--- config.mk ---
export PLATFORM = asap7
export DESIGN_NAME = uart_rx_os16
export DESIGN_NICKNAME = d
export VERILOG_FILES = /design/src/rtl/uart_rx_os16.sv
export SDC_FILE = /design/constraint.sdc
export NUM_CORES = 1
export LEC_CHECK = 0
export ABC_AREA = 1
export BUFFER_PORTS_ARGS = -buffer_cell BUFx4_ASAP7_75t_R
export CORE_MARGIN = 1.5
export CORE_UTILIZATION = 35
export CORNER = TC
export DETAILED_ROUTE_END_ITERATION = 8
export PLACE_DENSITY = 0.49
export SYNTH_ARGS = -nofsm -noshare
export SYNTH_HDL_FRONTEND = slang
export SYNTH_SLANG_ARGS = --single-unit
--- constraint.sdc ---
# times in ps, capacitances in fF
create_clock -name CLOCK -period 433 [get_ports CLOCK]
set_input_delay 86.6 -clock CLOCK [delete_from_list [all_inputs] [get_ports CLOCK]]
set_output_delay 86.6 -clock CLOCK [all_outputs]
set_load 5 [all_outputs]
--- src/rtl/uart_rx_os16.sv ---
// 16x-oversampling UART receiver with built-in baud tick, majority-vote sampling and false-start rejection.
// Optional even-parity check and PERR output when UART_RX_PARITY_EN is defined.
module uart_rx_os16 #(
    parameter int CLK_DIV   = 326,
    parameter int DATA_BITS = 8
) (
    input  logic                 CLOCK,
    input  logic                 RESET,
    input  logic                 RXD,
    input  logic                 ACK,
    output logic [DATA_BITS-1:0] RX_DATA,
    output logic                 NINTI,
    output logic                 FERR,
    output logic                 OVERRUN
`ifdef UART_RX_PARITY_EN
    ,
    output logic                 PERR
`endif
);

    typedef enum logic [2:0] {
        S_IDLE,
        S_START,
        S_DATA,
        S_PARITY,
        S_STOP
    } state_t;

    state_t                 r_state;
    state_t                 w_next;
    logic [15:0]            r_tick_cnt;
    logic                   r_sync1;
    logic                   r_sync2;
    logic [3:0]             r_sc;
    logic                   r_s7;
    logic                   r_s8;
    logic [2:0]             r_bit_idx;
    logic [DATA_BITS-1:0]   r_shift;
`ifdef UART_RX_PARITY_EN
    logic                   r_par_bit;
`endif

    logic w_rxs;
    logic w_tick;
    logic w_vote;
    logic w_mid;
    logic w_end;
    logic w_start;
    logic w_done;

    assign w_rxs   = r_sync2;
    assign w_tick  = (r_tick_cnt == 16'(CLK_DIV - 1));
    assign w_vote  = (r_s7 & r_s8) | (r_s7 & w_rxs) | (r_s8 & w_rxs);
    assign w_mid   = w_tick && (r_sc == 4'd9);
    assign w_end   = w_tick && (r_sc == 4'd15);
    assign w_start = (r_state == S_IDLE) && !w_rxs;
    assign w_done  = (r_state == S_STOP) && w_mid;

    always_ff @(posedge CLOCK or negedge RESET) begin
        if (!RESET) begin
            r_state <= S_IDLE;
        end else begin
            r_state <= w_next;
        end
    end

    always_comb begin
        w_next = r_state;
        case (r_state)
            S_IDLE:   if (!w_rxs) w_next = S_START;
            S_START: begin
                if (w_mid && w_vote)  w_next = S_IDLE;
                else if (w_end)       w_next = S_DATA;
            end
            S_DATA: begin
                if (w_end && (r_bit_idx == 3'(DATA_BITS - 1))) begin
`ifdef UART_RX_PARITY_EN
                    w_next = S_PARITY;
`else
                    w_next = S_STOP;
`endif
                end
            end
            S_PARITY: if (w_end) w_next = S_STOP;
            // Completing on the stop-bit vote lets the next start edge be caught early.
            S_STOP:   if (w_mid) w_next = S_IDLE;
            default:  w_next = S_IDLE;
        endcase
    end

    always_ff @(posedge CLOCK or negedge RESET) begin
        if (!RESET) begin
            r_sync1    <= 1'b1;
            r_sync2    <= 1'b1;
            r_tick_cnt <= '0;
            r_sc       <= '0;
            r_s7       <= 1'b1;
            r_s8       <= 1'b1;
            r_bit_idx  <= '0;
            r_shift    <= '0;
        end else begin
            r_sync1 <= RXD;
            r_sync2 <= r_sync1;
            // Restarting the tick grid on the start edge centres the sc=7..9 samples in each bit.
            if (w_start || w_tick) r_tick_cnt <= '0;
            else                   r_tick_cnt <= r_tick_cnt + 16'd1;
            if (w_start)                            r_sc <= '0;
            else if (r_state != S_IDLE && w_tick)   r_sc <= r_sc + 4'd1;
            if (w_tick && r_sc == 4'd7) r_s7 <= w_rxs;
            if (w_tick && r_sc == 4'd8) r_s8 <= w_rxs;
            if (r_state == S_START)                 r_bit_idx <= '0;
            else if (r_state == S_DATA && w_end)    r_bit_idx <= r_bit_idx + 3'd1;
            if (r_state == S_DATA && w_mid)         r_shift <= {w_vote, r_shift[DATA_BITS-1:1]};
        end
    end

`ifdef UART_RX_PARITY_EN
    always_ff @(posedge CLOCK or negedge RESET) begin
        if (!RESET) begin
            r_par_bit <= 1'b0;
            PERR      <= 1'b0;
        end else begin
            if (r_state == S_PARITY && w_mid) r_par_bit <= w_vote;
            if (w_done)                       PERR <= (^r_shift) ^ r_par_bit;
        end
    end
`endif

    always_ff @(posedge CLOCK or negedge RESET) begin
        if (!RESET) begin
            RX_DATA <= '0;
            NINTI   <= 1'b1;
            FERR    <= 1'b0;
            OVERRUN <= 1'b0;
        end else if (w_done) begin
            RX_DATA <= r_shift;
            NINTI   <= 1'b0;
            FERR    <= ~w_vote;
            if (ACK)         OVERRUN <= 1'b0;
            else if (!NINTI) OVERRUN <= 1'b1;
        end else if (ACK && !NINTI) begin
            NINTI   <= 1'b1;
            OVERRUN <= 1'b0;
        end
    end

endmodule
### Word level (Yosys, flattened, before mapping)

Index checks and enable logic that the tools add are counted.

* add/subtract/negate cells: 3
* eq/ne operators: 16
* mux-type cells: 18
* bitwise gates (word level): 6
* reductions and logical operators: 22

Operators by type and width (count)
* 3-bit two-way mux: 8
* 16-bit by 1-bit adder with 16-bit output, second input constant: 1
* 16-bit by 9-bit equality test with 1-bit output, second input constant: 1
* 16-bit two-way mux: 1
* 3-bit case mux with 5 select lines: 1
* 4-bit equality test, second input constant: 3
* 1-bit logical AND: 12
* 4-bit two-way mux: 2
* 2-bit inequality test, second input constant: 4
* 3-bit by 2-bit equality test with 1-bit output, second input constant: 2
* 3-bit equality test, second input constant: 2
* 1-bit two-way mux: 6
* 3-bit inequality test, second input constant: 2
* 2-bit nonzero test: 3
* 5-bit AND reduction: 1
* 4-bit by 1-bit adder with 4-bit output, second input constant: 1
* 4-bit by 3-bit equality test with 1-bit output, second input constant: 1
* 3-bit by 1-bit adder with 3-bit output, second input constant: 1
* 1-bit bitwise AND: 3
* 3-bit by 1-bit equality test with 1-bit output, second input constant: 1
* 3-bit logical NOT: 1
* 3-bit nonzero test: 1
* 1-bit logical NOT: 2
* 1-bit OR: 2
* other kinds (3): 3

* flip-flop bits (word level): 49
* bits of input ports: 4
* output and inout bits: 11
* word-level logic and storage cells: 78

### Logic depth before layout (Yosys ltp)

Gate-level depths: netlist of the first run.

* word-level depth: 6
* depth in mapped cells: 11
* depth with buffers taken out: 10

### Worst setup path before layout of the first run

Ideal clock, no wire load.

* path type: register to register
* from: register r_tick_cnt[8]
* to: register r_sc[2]
* setup time: 18.5 ps
* arrival time: 263.4 ps
* setup slack: 151.1 ps
* stages on the path, launching flop included: 11
* path buffers: 0
* cells stage by stage: DFFASRHQNx1 > INVx3 > NAND2x2 > NOR2x1 > NAND2x2 > NOR2x2 > NOR2x2 > INVx3 > AND2x4 > AO21x1 > AND2x4

* longest elaborated chain between the ends: 3

RTL lines
* from (decl): line 31 `logic [15:0] r_tick_cnt;`
* from (signal assigned): line 106 `else r_tick_cnt <= r_tick_cnt + 16'd1;`
* 16-bit by 9-bit equality test with 1-bit output: line 52 `assign w_tick = (r_tick_cnt == 16'(CLK_DIV - 1));`
* 1-bit logical AND: line 108 `else if (r_state != S_IDLE && w_tick) r_sc <= r_sc + 4'd1;`
* 2-bit nonzero test (no line)
* to (signal assigned): line 108
* to (decl): line 34 `logic [3:0] r_sc;`

Every way passes these cells.
A chain may end at the register's enable or synchronous reset.

### Worst setup path after layout of the first run

* from: register r_tick_cnt[7]
* to: register r_sc[2]

Same word-level chain as after synthesis.

==> run metrics, run 1 <==
Overall Power=159.2 µW; via count=2556; grt total ovfl=0; status=completed; CTS tree=done; RSZ-0062 raised after global routing=false; CP max FO=16; global-route wire length before repair=1.191 mm; final setup vio count=0; Fin Clk Skew=4.300 ps; DR WL/cell=1.574 µm; vias in the first global route=2478; post-synth cell types=35; TritonCTS buffer count=5; slew margin rel.=59.29%; top_reg_cell synth=DFFASRHQNx1; M3 wire length=341 µm; ys async rst share=100.0%; IO Pins=15; synthesized netlist cell count=305; endpoint class of the critical path=flop; sequential fraction of the synthesis area=42.74%; Max Slew Vio Count=0; synthesis warning total=1; height of the die=14.14 µm; Core Area=120.1 µm²; Routed M4 length=39 µm; cts hold-fix bufs=0; Yosys top cell area share=42.74%; largest net degree at the start of global routing=50; period utilization=76.55%; Pleak=37.74 nW; Slew @ Worst Pin=130.3 ps; Total GRT Usage=4.665%; fraction of layout cells with a size suffix above 1=21.70%; Clock Sink Count=49; layout net count=367; Max clock buf depth=2; Placed Instances=436; Finished Layout Cells=444; Post-DRT Antenna Nets=0; H-tree depth=2; final worst path period need=331.5 ps; Hold Crit Class=in -> reg; max_cap viols=0; Post-Route Setup TNS=0 ps; post-route design area=48.58 µm²; commonest cells after routing, fill and taps aside=DFFASRHQNx1 (49), TIEHIx1 (49), INVx1 (37); routability cong.=0.5082; Pre-antenna DRT Iters=2; area leader, netlist=DFFASRHQNx1; row count=40; initial core utilization=36.18%; area grow syn2layout=11.77%; Initial DRC Count=19; dpl ws=105.4 ps; root cell of the clock tree=BUFx4; Reg area=18.57 µm²; routed vias/inst=5.757; Fmax achieved=3.017 GHz; DRC=0; Placed Area=47.75 µm²; port bufs=14; worst skew pair latency=61 ps; Setup crit start kind=flop; Final HPWL DP=523.5 µm; main area contributors after synthesis=DFFASRHQNx1 (43%), NOR2x1 (6.6%), NAND2x1 (5.6%); # diodes=0; Die W=14.14 µm; worst path required time=478 ps; footprint of the multi-input gates=21.11 µm²; final setup margin=101.5 ps; final hold vios=0; clk slew on worst S/H paths=31 ps; Synth Register Bits=49; synthesized cell area=43.46 µm²; Mean Syn Cell Area=0.1425 µm²; Post-CTS Resized=0; M2 WL=306 µm; critical path class=reg -> reg; Worst Path Arrival=376 ps; fillcell total=614; pwr/cell area=3277 nW/µm²; Routed WL=699 µm; Max IR drop VDD=2445 µV; die area=200.0 µm²; post-CTS setup buffers=0
## metal layers
metal  vias to the layer above  global-route usage [%]  part of all wire, %
M1                        1032                       -                    -
M2                        1447                   10.93                   44
M3                          69                   9.062                   49
M4                           8                   1.763                  5.6
M5                           0                   1.078                  1.4
M6                           0                       0                    0
M7                           -                       0                    0
## cells in the mapped netlist (2+ instances only)
master / count
XNOR2x2: 3
AOI21x1: 8
NOR2x1: 33
AND3x1: 18
AO21x1: 24
DFFASRHQNx1: 49
NOR3x1: 2
OA21x2: 8
AND4x1: 4
INVx3: 3
NOR2x2: 8
NAND2x2: 11
AND2x4: 3
BUFx3: 2
BUFx12f: 2
INVx1: 37
NAND2x1: 28
BUFx2: 2
NAND3x1: 4
OAI21x1: 21
BUFx6f: 5
OR3x1: 7
AND2x2: 10
INVx2: 2
## worst paths after layout
check	start	to	slack, ps	depth (start not counted)
setup / recovery	r_tick_cnt[7]$_DFF_PN0_	r_sc[2]$_DFFE_PN0P_	102	9
hold / removal	RXD	r_sync1$_DFF_PN1_	29	1
setup reg to reg	r_tick_cnt[7]$_DFF_PN0_	r_sc[2]$_DFFE_PN0P_	102	9
hold reg to reg	r_sync1$_DFF_PN1_	r_sync2$_DFF_PN1_	45	1
max in group asynchronous	RESET	r_sync1$_DFF_PN1_	320	1
min in group asynchronous	RESET	r_bit_idx[1]$_DFFE_PN0P_	41	1
## critical path, stage by stage (launching register included)
cell and delay [ps]:
DFFASRHQNx1 107, NAND2x2 29, NOR2x1 19, NAND2x2 20, NOR2x2 18, NOR2x2 41, INVx3 21, AND2x4 26
OAI21x1 9, AND2x4 20
## per-stage QoR
step | utilization [%] | hold slack, ps
after CTS | 40.44 | 26.61
after global placement | 39.75 | 47.23
final | 40.44 | 29.50
after detailed placement | 39.75 | 47.51
after floorplan | - | 46.63
after global routing | 40.44 | 24.32
## power breakdown
part	internal (mW)	leakage (nW)	switching, mW
logic	0.000688	29.5	0.00597
clock network	0.0256	1.01	0.0504
registers	0.0763	7.22	0.000180
total	0.103	37.7	0.0565
## state kept, by name (all words and copies together) (netlist names)
name / cells
r_tick_cnt: 16
RX_DATA: 8
r_shift: 8
r_sc: 4
r_bit_idx: 3
r_state: 3
FERR: 1
NINTI: 1
OVERRUN: 1
r_s7: 1
r_s8: 1
r_sync1: 1
r_sync2: 1
## kinds of logic (layout without fill, tap and decap cells)
family | Yosys count | after routing | synth area share [%]
AND/OR/NAND/NOR | 132 | 132 | 31.67
AO/OA/AOI/OAI | 63 | 63 | 15.13
buffers and inverters | 55 | 66 | 8.588
flip-flops | 49 | 49 | 42.74
XOR/XNOR | 4 | 4 | 1.476
adder cells (fa/ha/maj) | 1 | 1 | 0.3019
other | 1 | 49 | 0.1006
## area by class of cell
cell class                 instances  share of cell area (%)
multi-input combinational        200                   43.46
sequential                        49                   38.24
tap                               80                   4.802
inverter                          44                   4.442
tie                               49                   4.412
timing repair buffer              14                   2.941
clock buffer                       5                   1.050
clock inverter                     3                  0.6603
Power figures use the tool's default switching activity.
==> run 2: changes to the inputs <==
Clock period 433 ps to 310 ps, I/O delays scaled along.
==> run metrics, run 2 (synthesized netlist as in run 1, its figures left out) <==
slew margin rel.=60.34% (+1.0 points); Core Area=120.1 µm² (unchanged); Clock Sink Count=49 (unchanged); Worst Path Arrival=330 ps (-47 ps); biggest regs=r_tick_cnt x16, RX_DATA x8, r_shift x8; period utilization=92.43% (+16 points); global-route wire length before repair=1.194 mm (+0.25%); Total GRT Usage=4.606% (-0.059 points); cell mode on critical path=NOR2x2; post-CTS setup buffers=0 (unchanged); CP Cell Sequence=INVx2 > NAND2x2 > NOR2x2 > NAND2x2 > NOR2x2 > NOR2x2 > BUFx3 > OAI21x1 > AOI21x1; Finished Layout Cells=457 (+2.9%); WHS Path Cells=1 (unchanged); port bufs=14 (unchanged); commonest cells after routing, fill and taps aside=DFFASRHQNx1 (49), TIEHIx1 (49), INVx1 (37); CP max FO=14 (-2); Final HPWL DP=543.4 µm (+3.8%); layout net count=380 (+3.5%); die area=200.0 µm² (unchanged); final worst path period need=286.5 ps (-44.92 ps); reg2reg path depth=9 (unchanged); Max Slew Vio Count=0 (unchanged); IO Pins=15 (unchanged); root cell of the clock tree=BUFx4; Post-CTS Resized=0 (unchanged); vias in the first global route=2461 (-0.69%); Hold Crit Start=RXD; worst skew pair latency=61 ps (about the same); largest net degree at the start of global routing=50 (unchanged); Post-Route Setup TNS=0 ps (unchanged); grt total ovfl=0 (unchanged); Fmax achieved=3.490 GHz (+16%); worst path required time=353 ps (-125 ps); RR Startpoint=r_tick_cnt[0]$_DFF_PN0_; DR WL/cell=1.534 µm (-2.6%); Slowest-stage cell, CP=DFFASRHQNx1; critical path class=reg -> reg; via count=2606 (+2.0%); fillcell total=657 (+7.0%); final hold vios=0 (unchanged); cell family with most CP delay=simple AND/OR/NAND/NOR gates; Slew @ Worst Pin=126.9 ps (-3.357 ps); Setup crit start kind=flop; Worst setup startpoint=r_tick_cnt[0]$_DFF_PN0_; endpoint class of the critical path=flop; # diodes=0 (unchanged); area grow syn2layout=14.39%; initial core utilization=36.18% (unchanged); RSZ-0062 raised after global routing=false; status=completed; CP Buf/Inv Count=2 (+1); Fin Clk Skew=4.702 ps (+0.4025 ps); TritonCTS buffer count=5 (unchanged); R2R Setup Slk=23 ps (-78 ps); DRC=0 (unchanged); Post-DRT Antenna Nets=0 (unchanged); max FFs per register=16 (unchanged); Routed WL=701 µm (+0.29%); fraction of layout cells with a size suffix above 1=24.40% (+2.7 points); Initial DRC Count=43 (+24); routability cong.=0.5112 (+0.59%); Crit path largest cell delay=82 ps (-25 ps); Reg with most FFs=r_tick_cnt; max_cap viols=0 (unchanged); H-tree depth=2 (unchanged); Max IR drop VDD=3213 µV (+31%); Die W=14.14 µm (unchanged); Pre-antenna DRT Iters=2 (unchanged); row count=40 (unchanged); height of the die=14.14 µm (unchanged); clk slew on worst S/H paths=32 ps (about the same); CTS tree=done; Critical R2R Capture=r_tick_cnt[11]$_DFF_PN0_; Max clock buf depth=2 (unchanged); Pleak=40.43 nW (+7.1%); routed vias/inst=5.702 (-0.94%); Hold Crit Class=in -> reg; cts hold-fix bufs=0 (unchanged); hold worst-path end=r_sync1$_DFF_PN1_; final setup vio count=0 (unchanged); Placed Instances=449 (+3.0%); pwr/cell area=4483 nW/µm² (+37%)
run 2: cell count changes in the layout (fill, tap and decap cells not counted):
cell | previous run | this run
BUFx3 | 0 | 13
run 2: area by class of cell:
cell class              instances  area [µm²]  area share (%)
tie cells                      49       2.143           4.311
multi-input cells             200       21.11           42.46
well taps                      80       2.333           4.692
clock inverters                 3      0.3208          0.6452
repair buffers                 27       2.566           5.161
inverters                      44       2.158           4.340
clock buffers                   5      0.5103           1.026
flip-flops and latches         49       18.57           37.36
run 2: metal layers:
layer | part of all wire, % | vias up | track usage, % | routed length, µm
M1 | - | 1057 | - | -
M2 | 44 | 1478 | 10.79 | 308
M3 | 50 | 64 | 9.322 | 353
M4 | 4.0 | 7 | 1.222 | 28
M5 | 1.6 | 0 | 1.099 | 11
M6 | 0 | 0 | 0 | 0
M7 | 0 | - | 0 | 0
run 2: where the power goes:
part | total (mW) | internal, mW | switching [mW]
Combinational | 0.00930 | 0.000960 | 0.00830
Sequential | 0.107 | 0.107 | 0.000241
Clock | 0.107 | 0.0358 | 0.0709
run 2: worst max-delay path by stage:
stage / endpoint / cells after the start
floorplan: r_sc[2]$_DFFE_PN0P_ / 10
global placement: r_tick_cnt[10]$_DFF_PN0_ / 7
detailed placement: r_tick_cnt[13]$_DFF_PN0_ / 9
CTS: r_tick_cnt[11]$_DFF_PN0_ / 9
global route: r_tick_cnt[11]$_DFF_PN0_ / 9
finish: r_tick_cnt[11]$_DFF_PN0_ / 9
run 2: stage by stage:
step / total power [mW] / hold slack (ps) / worst slack, ps / area (µm²) / util [%]
after CTS: 0.2261 / 3.365 / 22.93 / 49.72 / 41.38
after detailed placement: 0.1201 / 47.45 / 25.97 / 48.89 / 40.69
after global placement: 0.1201 / 47.29 / 22.15 / 48.89 / 40.69
after floorplan: 0.1151 / 35.33 / 28.08 / 45.56 / -
after global routing: 0.2315 / 2.184 / 8.548 / 49.72 / 41.38
final: 0.2229 / 4.571 / 23.46 / 49.72 / 41.38
==> run 3: changes to the inputs <==
Settings changed: CORE_MARGIN 1.5 to unset.
==> run metrics, run 3 (synthesized netlist as in run 1, its figures left out) <==
largest net degree at the start of global routing=50 (unchanged); routability cong.=0.5147 (+0.68%); IO Pins=15 (unchanged); global-route wire length before repair=1.233 mm (+3.3%); Routed WL=718 µm (+2.4%); routed vias/inst=5.868 (+2.9%); CP max FO=4 (-10); via count=2670 (+2.5%); Total GRT Usage=5.468% (+0.86 points); status=completed; die area=172.7 µm² (-14%); # diodes=0 (unchanged); area grow syn2layout=14.42% (about the same); biggest regs=r_tick_cnt x16, RX_DATA x8, r_shift x8; Finished Core Util=41.60% (+0.21 points); Setup crit start kind=flop; worst path required time=357 ps (+4 ps); vias in the first global route=2514 (+2.2%); fraction of layout cells with a size suffix above 1=24.00% (-0.40 points); max FFs per register=16 (unchanged); final hold slack=4.953 ps (+0.3818 ps); initial core utilization=36.35% (+0.18 points); critical path class=reg -> reg; cts hold-fix bufs=0 (unchanged); Finished Layout Cells=455 (-0.44%); endpoint class of the critical path=flop; Initial DRC Count=26 (-40%); RSZ-0062 raised after global routing=false; port bufs=14 (unchanged); M3 wire length=343 µm (-2.8%); post-CTS setup buffers=0 (unchanged); Fin Clk Skew=5.004 ps (+0.3018 ps); worst skew pair latency=62 ps (about the same); root cell of the clock tree=BUFx4; CTS tree=done; Final HPWL DP=541.4 µm (-0.37%); Max IR drop VDD=2689 µV (-16%); fillcell total=606 (-7.8%); height of the die=13.14 µm (-7.1%); Pre-antenna DRT Iters=3 (+1); Max Slew Vio Count=0 (unchanged); max_cap viols=0 (unchanged); row count=40 (unchanged); final hold vios=0 (unchanged); Routed M4 length=34 µm (+21%); period utilization=93.79% (+1.4 points); H-tree depth=2 (unchanged); layout net count=378 (-0.53%); DR WL/cell=1.578 µm (+2.9%); slew margin rel.=61.24% (+0.90 points); final setup vio count=0 (unchanged); Die W=13.14 µm (-7.1%); clk slew on worst S/H paths=30 ps (-2 ps); Clock Sink Count=49 (unchanged); DRC=0 (unchanged); Max clock buf depth=2 (unchanged); Pleak=39.98 nW (-1.1%); final worst path period need=290.7 ps (+4.191 ps); grt total ovfl=0 (unchanged); Core Area=119.6 µm² (-0.49%); Placed Instances=447 (-0.45%); commonest cells after routing, fill and taps aside=DFFASRHQNx1 (49), TIEHIx1 (49), INVx1 (37); Hold Crit Class=in -> reg; Slew @ Worst Pin=124.0 ps (-2.877 ps); Post-Route Setup TNS=0 ps (unchanged); Fmax achieved=3.440 GHz (-1.4%); Post-CTS Resized=0 (unchanged); Post-DRT Antenna Nets=0 (unchanged); TritonCTS buffer count=5 (unchanged); Worst Path Arrival=338 ps (+8 ps); Reg with most FFs=r_tick_cnt; M2 WL=323 µm (+4.9%); pwr/cell area=4486 nW/µm² (about the same)
==> run 3: stage by stage <==
step,area [µm²],total power [mW],setup slack [ps]
after floorplan,45.56,0.1151,28.08
after global placement,48.71,0.1201,21.38
after detailed placement,48.71,0.1201,19.95
after CTS,49.73,0.2260,19.48
after global routing,49.73,0.2325,9.021
final,49.73,0.2231,19.27
==> run 3: cell type report <==
class / count / area (µm²) / share of cell area, %
Timing Repair Buffer: 25 / 2.391 / 4.808
Inverter: 44 / 2.158 / 4.339
Sequential cell: 49 / 18.57 / 37.35
Clock buffer: 5 / 0.5103 / 1.026
Tie cell: 49 / 2.143 / 4.310
Multi-Input combinational cell: 200 / 21.11 / 42.45
Tap cell: 80 / 2.333 / 4.691
Clock inverter: 3 / 0.5103 / 1.026
==> run 3: worst max-delay path: stages, from the launching register on <==
cell,delay [ps]
DFFASRHQNx1,85
OR3x1,52
NOR2x1,27
NAND2x2,21
NOR3x2,24
NAND2x1,25
NAND2x1,15
AND3x1,25
==> run 3: path summary, 6_finish.rpt <==
check                                        start                       end  slack [ps]  cells past startpoint
max                        r_tick_cnt[1]$_DFF_PN0_  r_tick_cnt[10]$_DFF_PN0_          19                      7
max in group asynchronous                    RESET         r_sync1$_DFF_PN1_         232                      1
min                                            RXD         r_sync1$_DFF_PN1_           5                      1
min in group asynchronous                    RESET    r_state[1]$_DFFE_PN0P_          17                      1
max reg2reg                r_tick_cnt[1]$_DFF_PN0_  r_tick_cnt[10]$_DFF_PN0_          19                      7
min reg2reg                      r_sync1$_DFF_PN1_         r_sync2$_DFF_PN1_          46                      1
==> run 3: per-layer routing <==
layer | part of all wire [%] | global-route usage, % | up-vias
M1 | - | - | 1053
M2 | 45 | 13.54 | 1529
M3 | 48 | 10.21 | 78
M4 | 4.7 | 1.130 | 10
M5 | 2.2 | 1.957 | 0
M6 | 0 | 0 | 0
M7 | 0 | 0 | -
==> run 3: power breakdown <==
group / switching (mW) / leakage, nW / internal, mW
Combinational: 0.00834 / 31.8 / 0.000960
Clock: 0.0713 / 0.969 / 0.0356
Sequential: 0.000245 / 7.22 / 0.107
Total: 0.0799 / 40.0 / 0.143
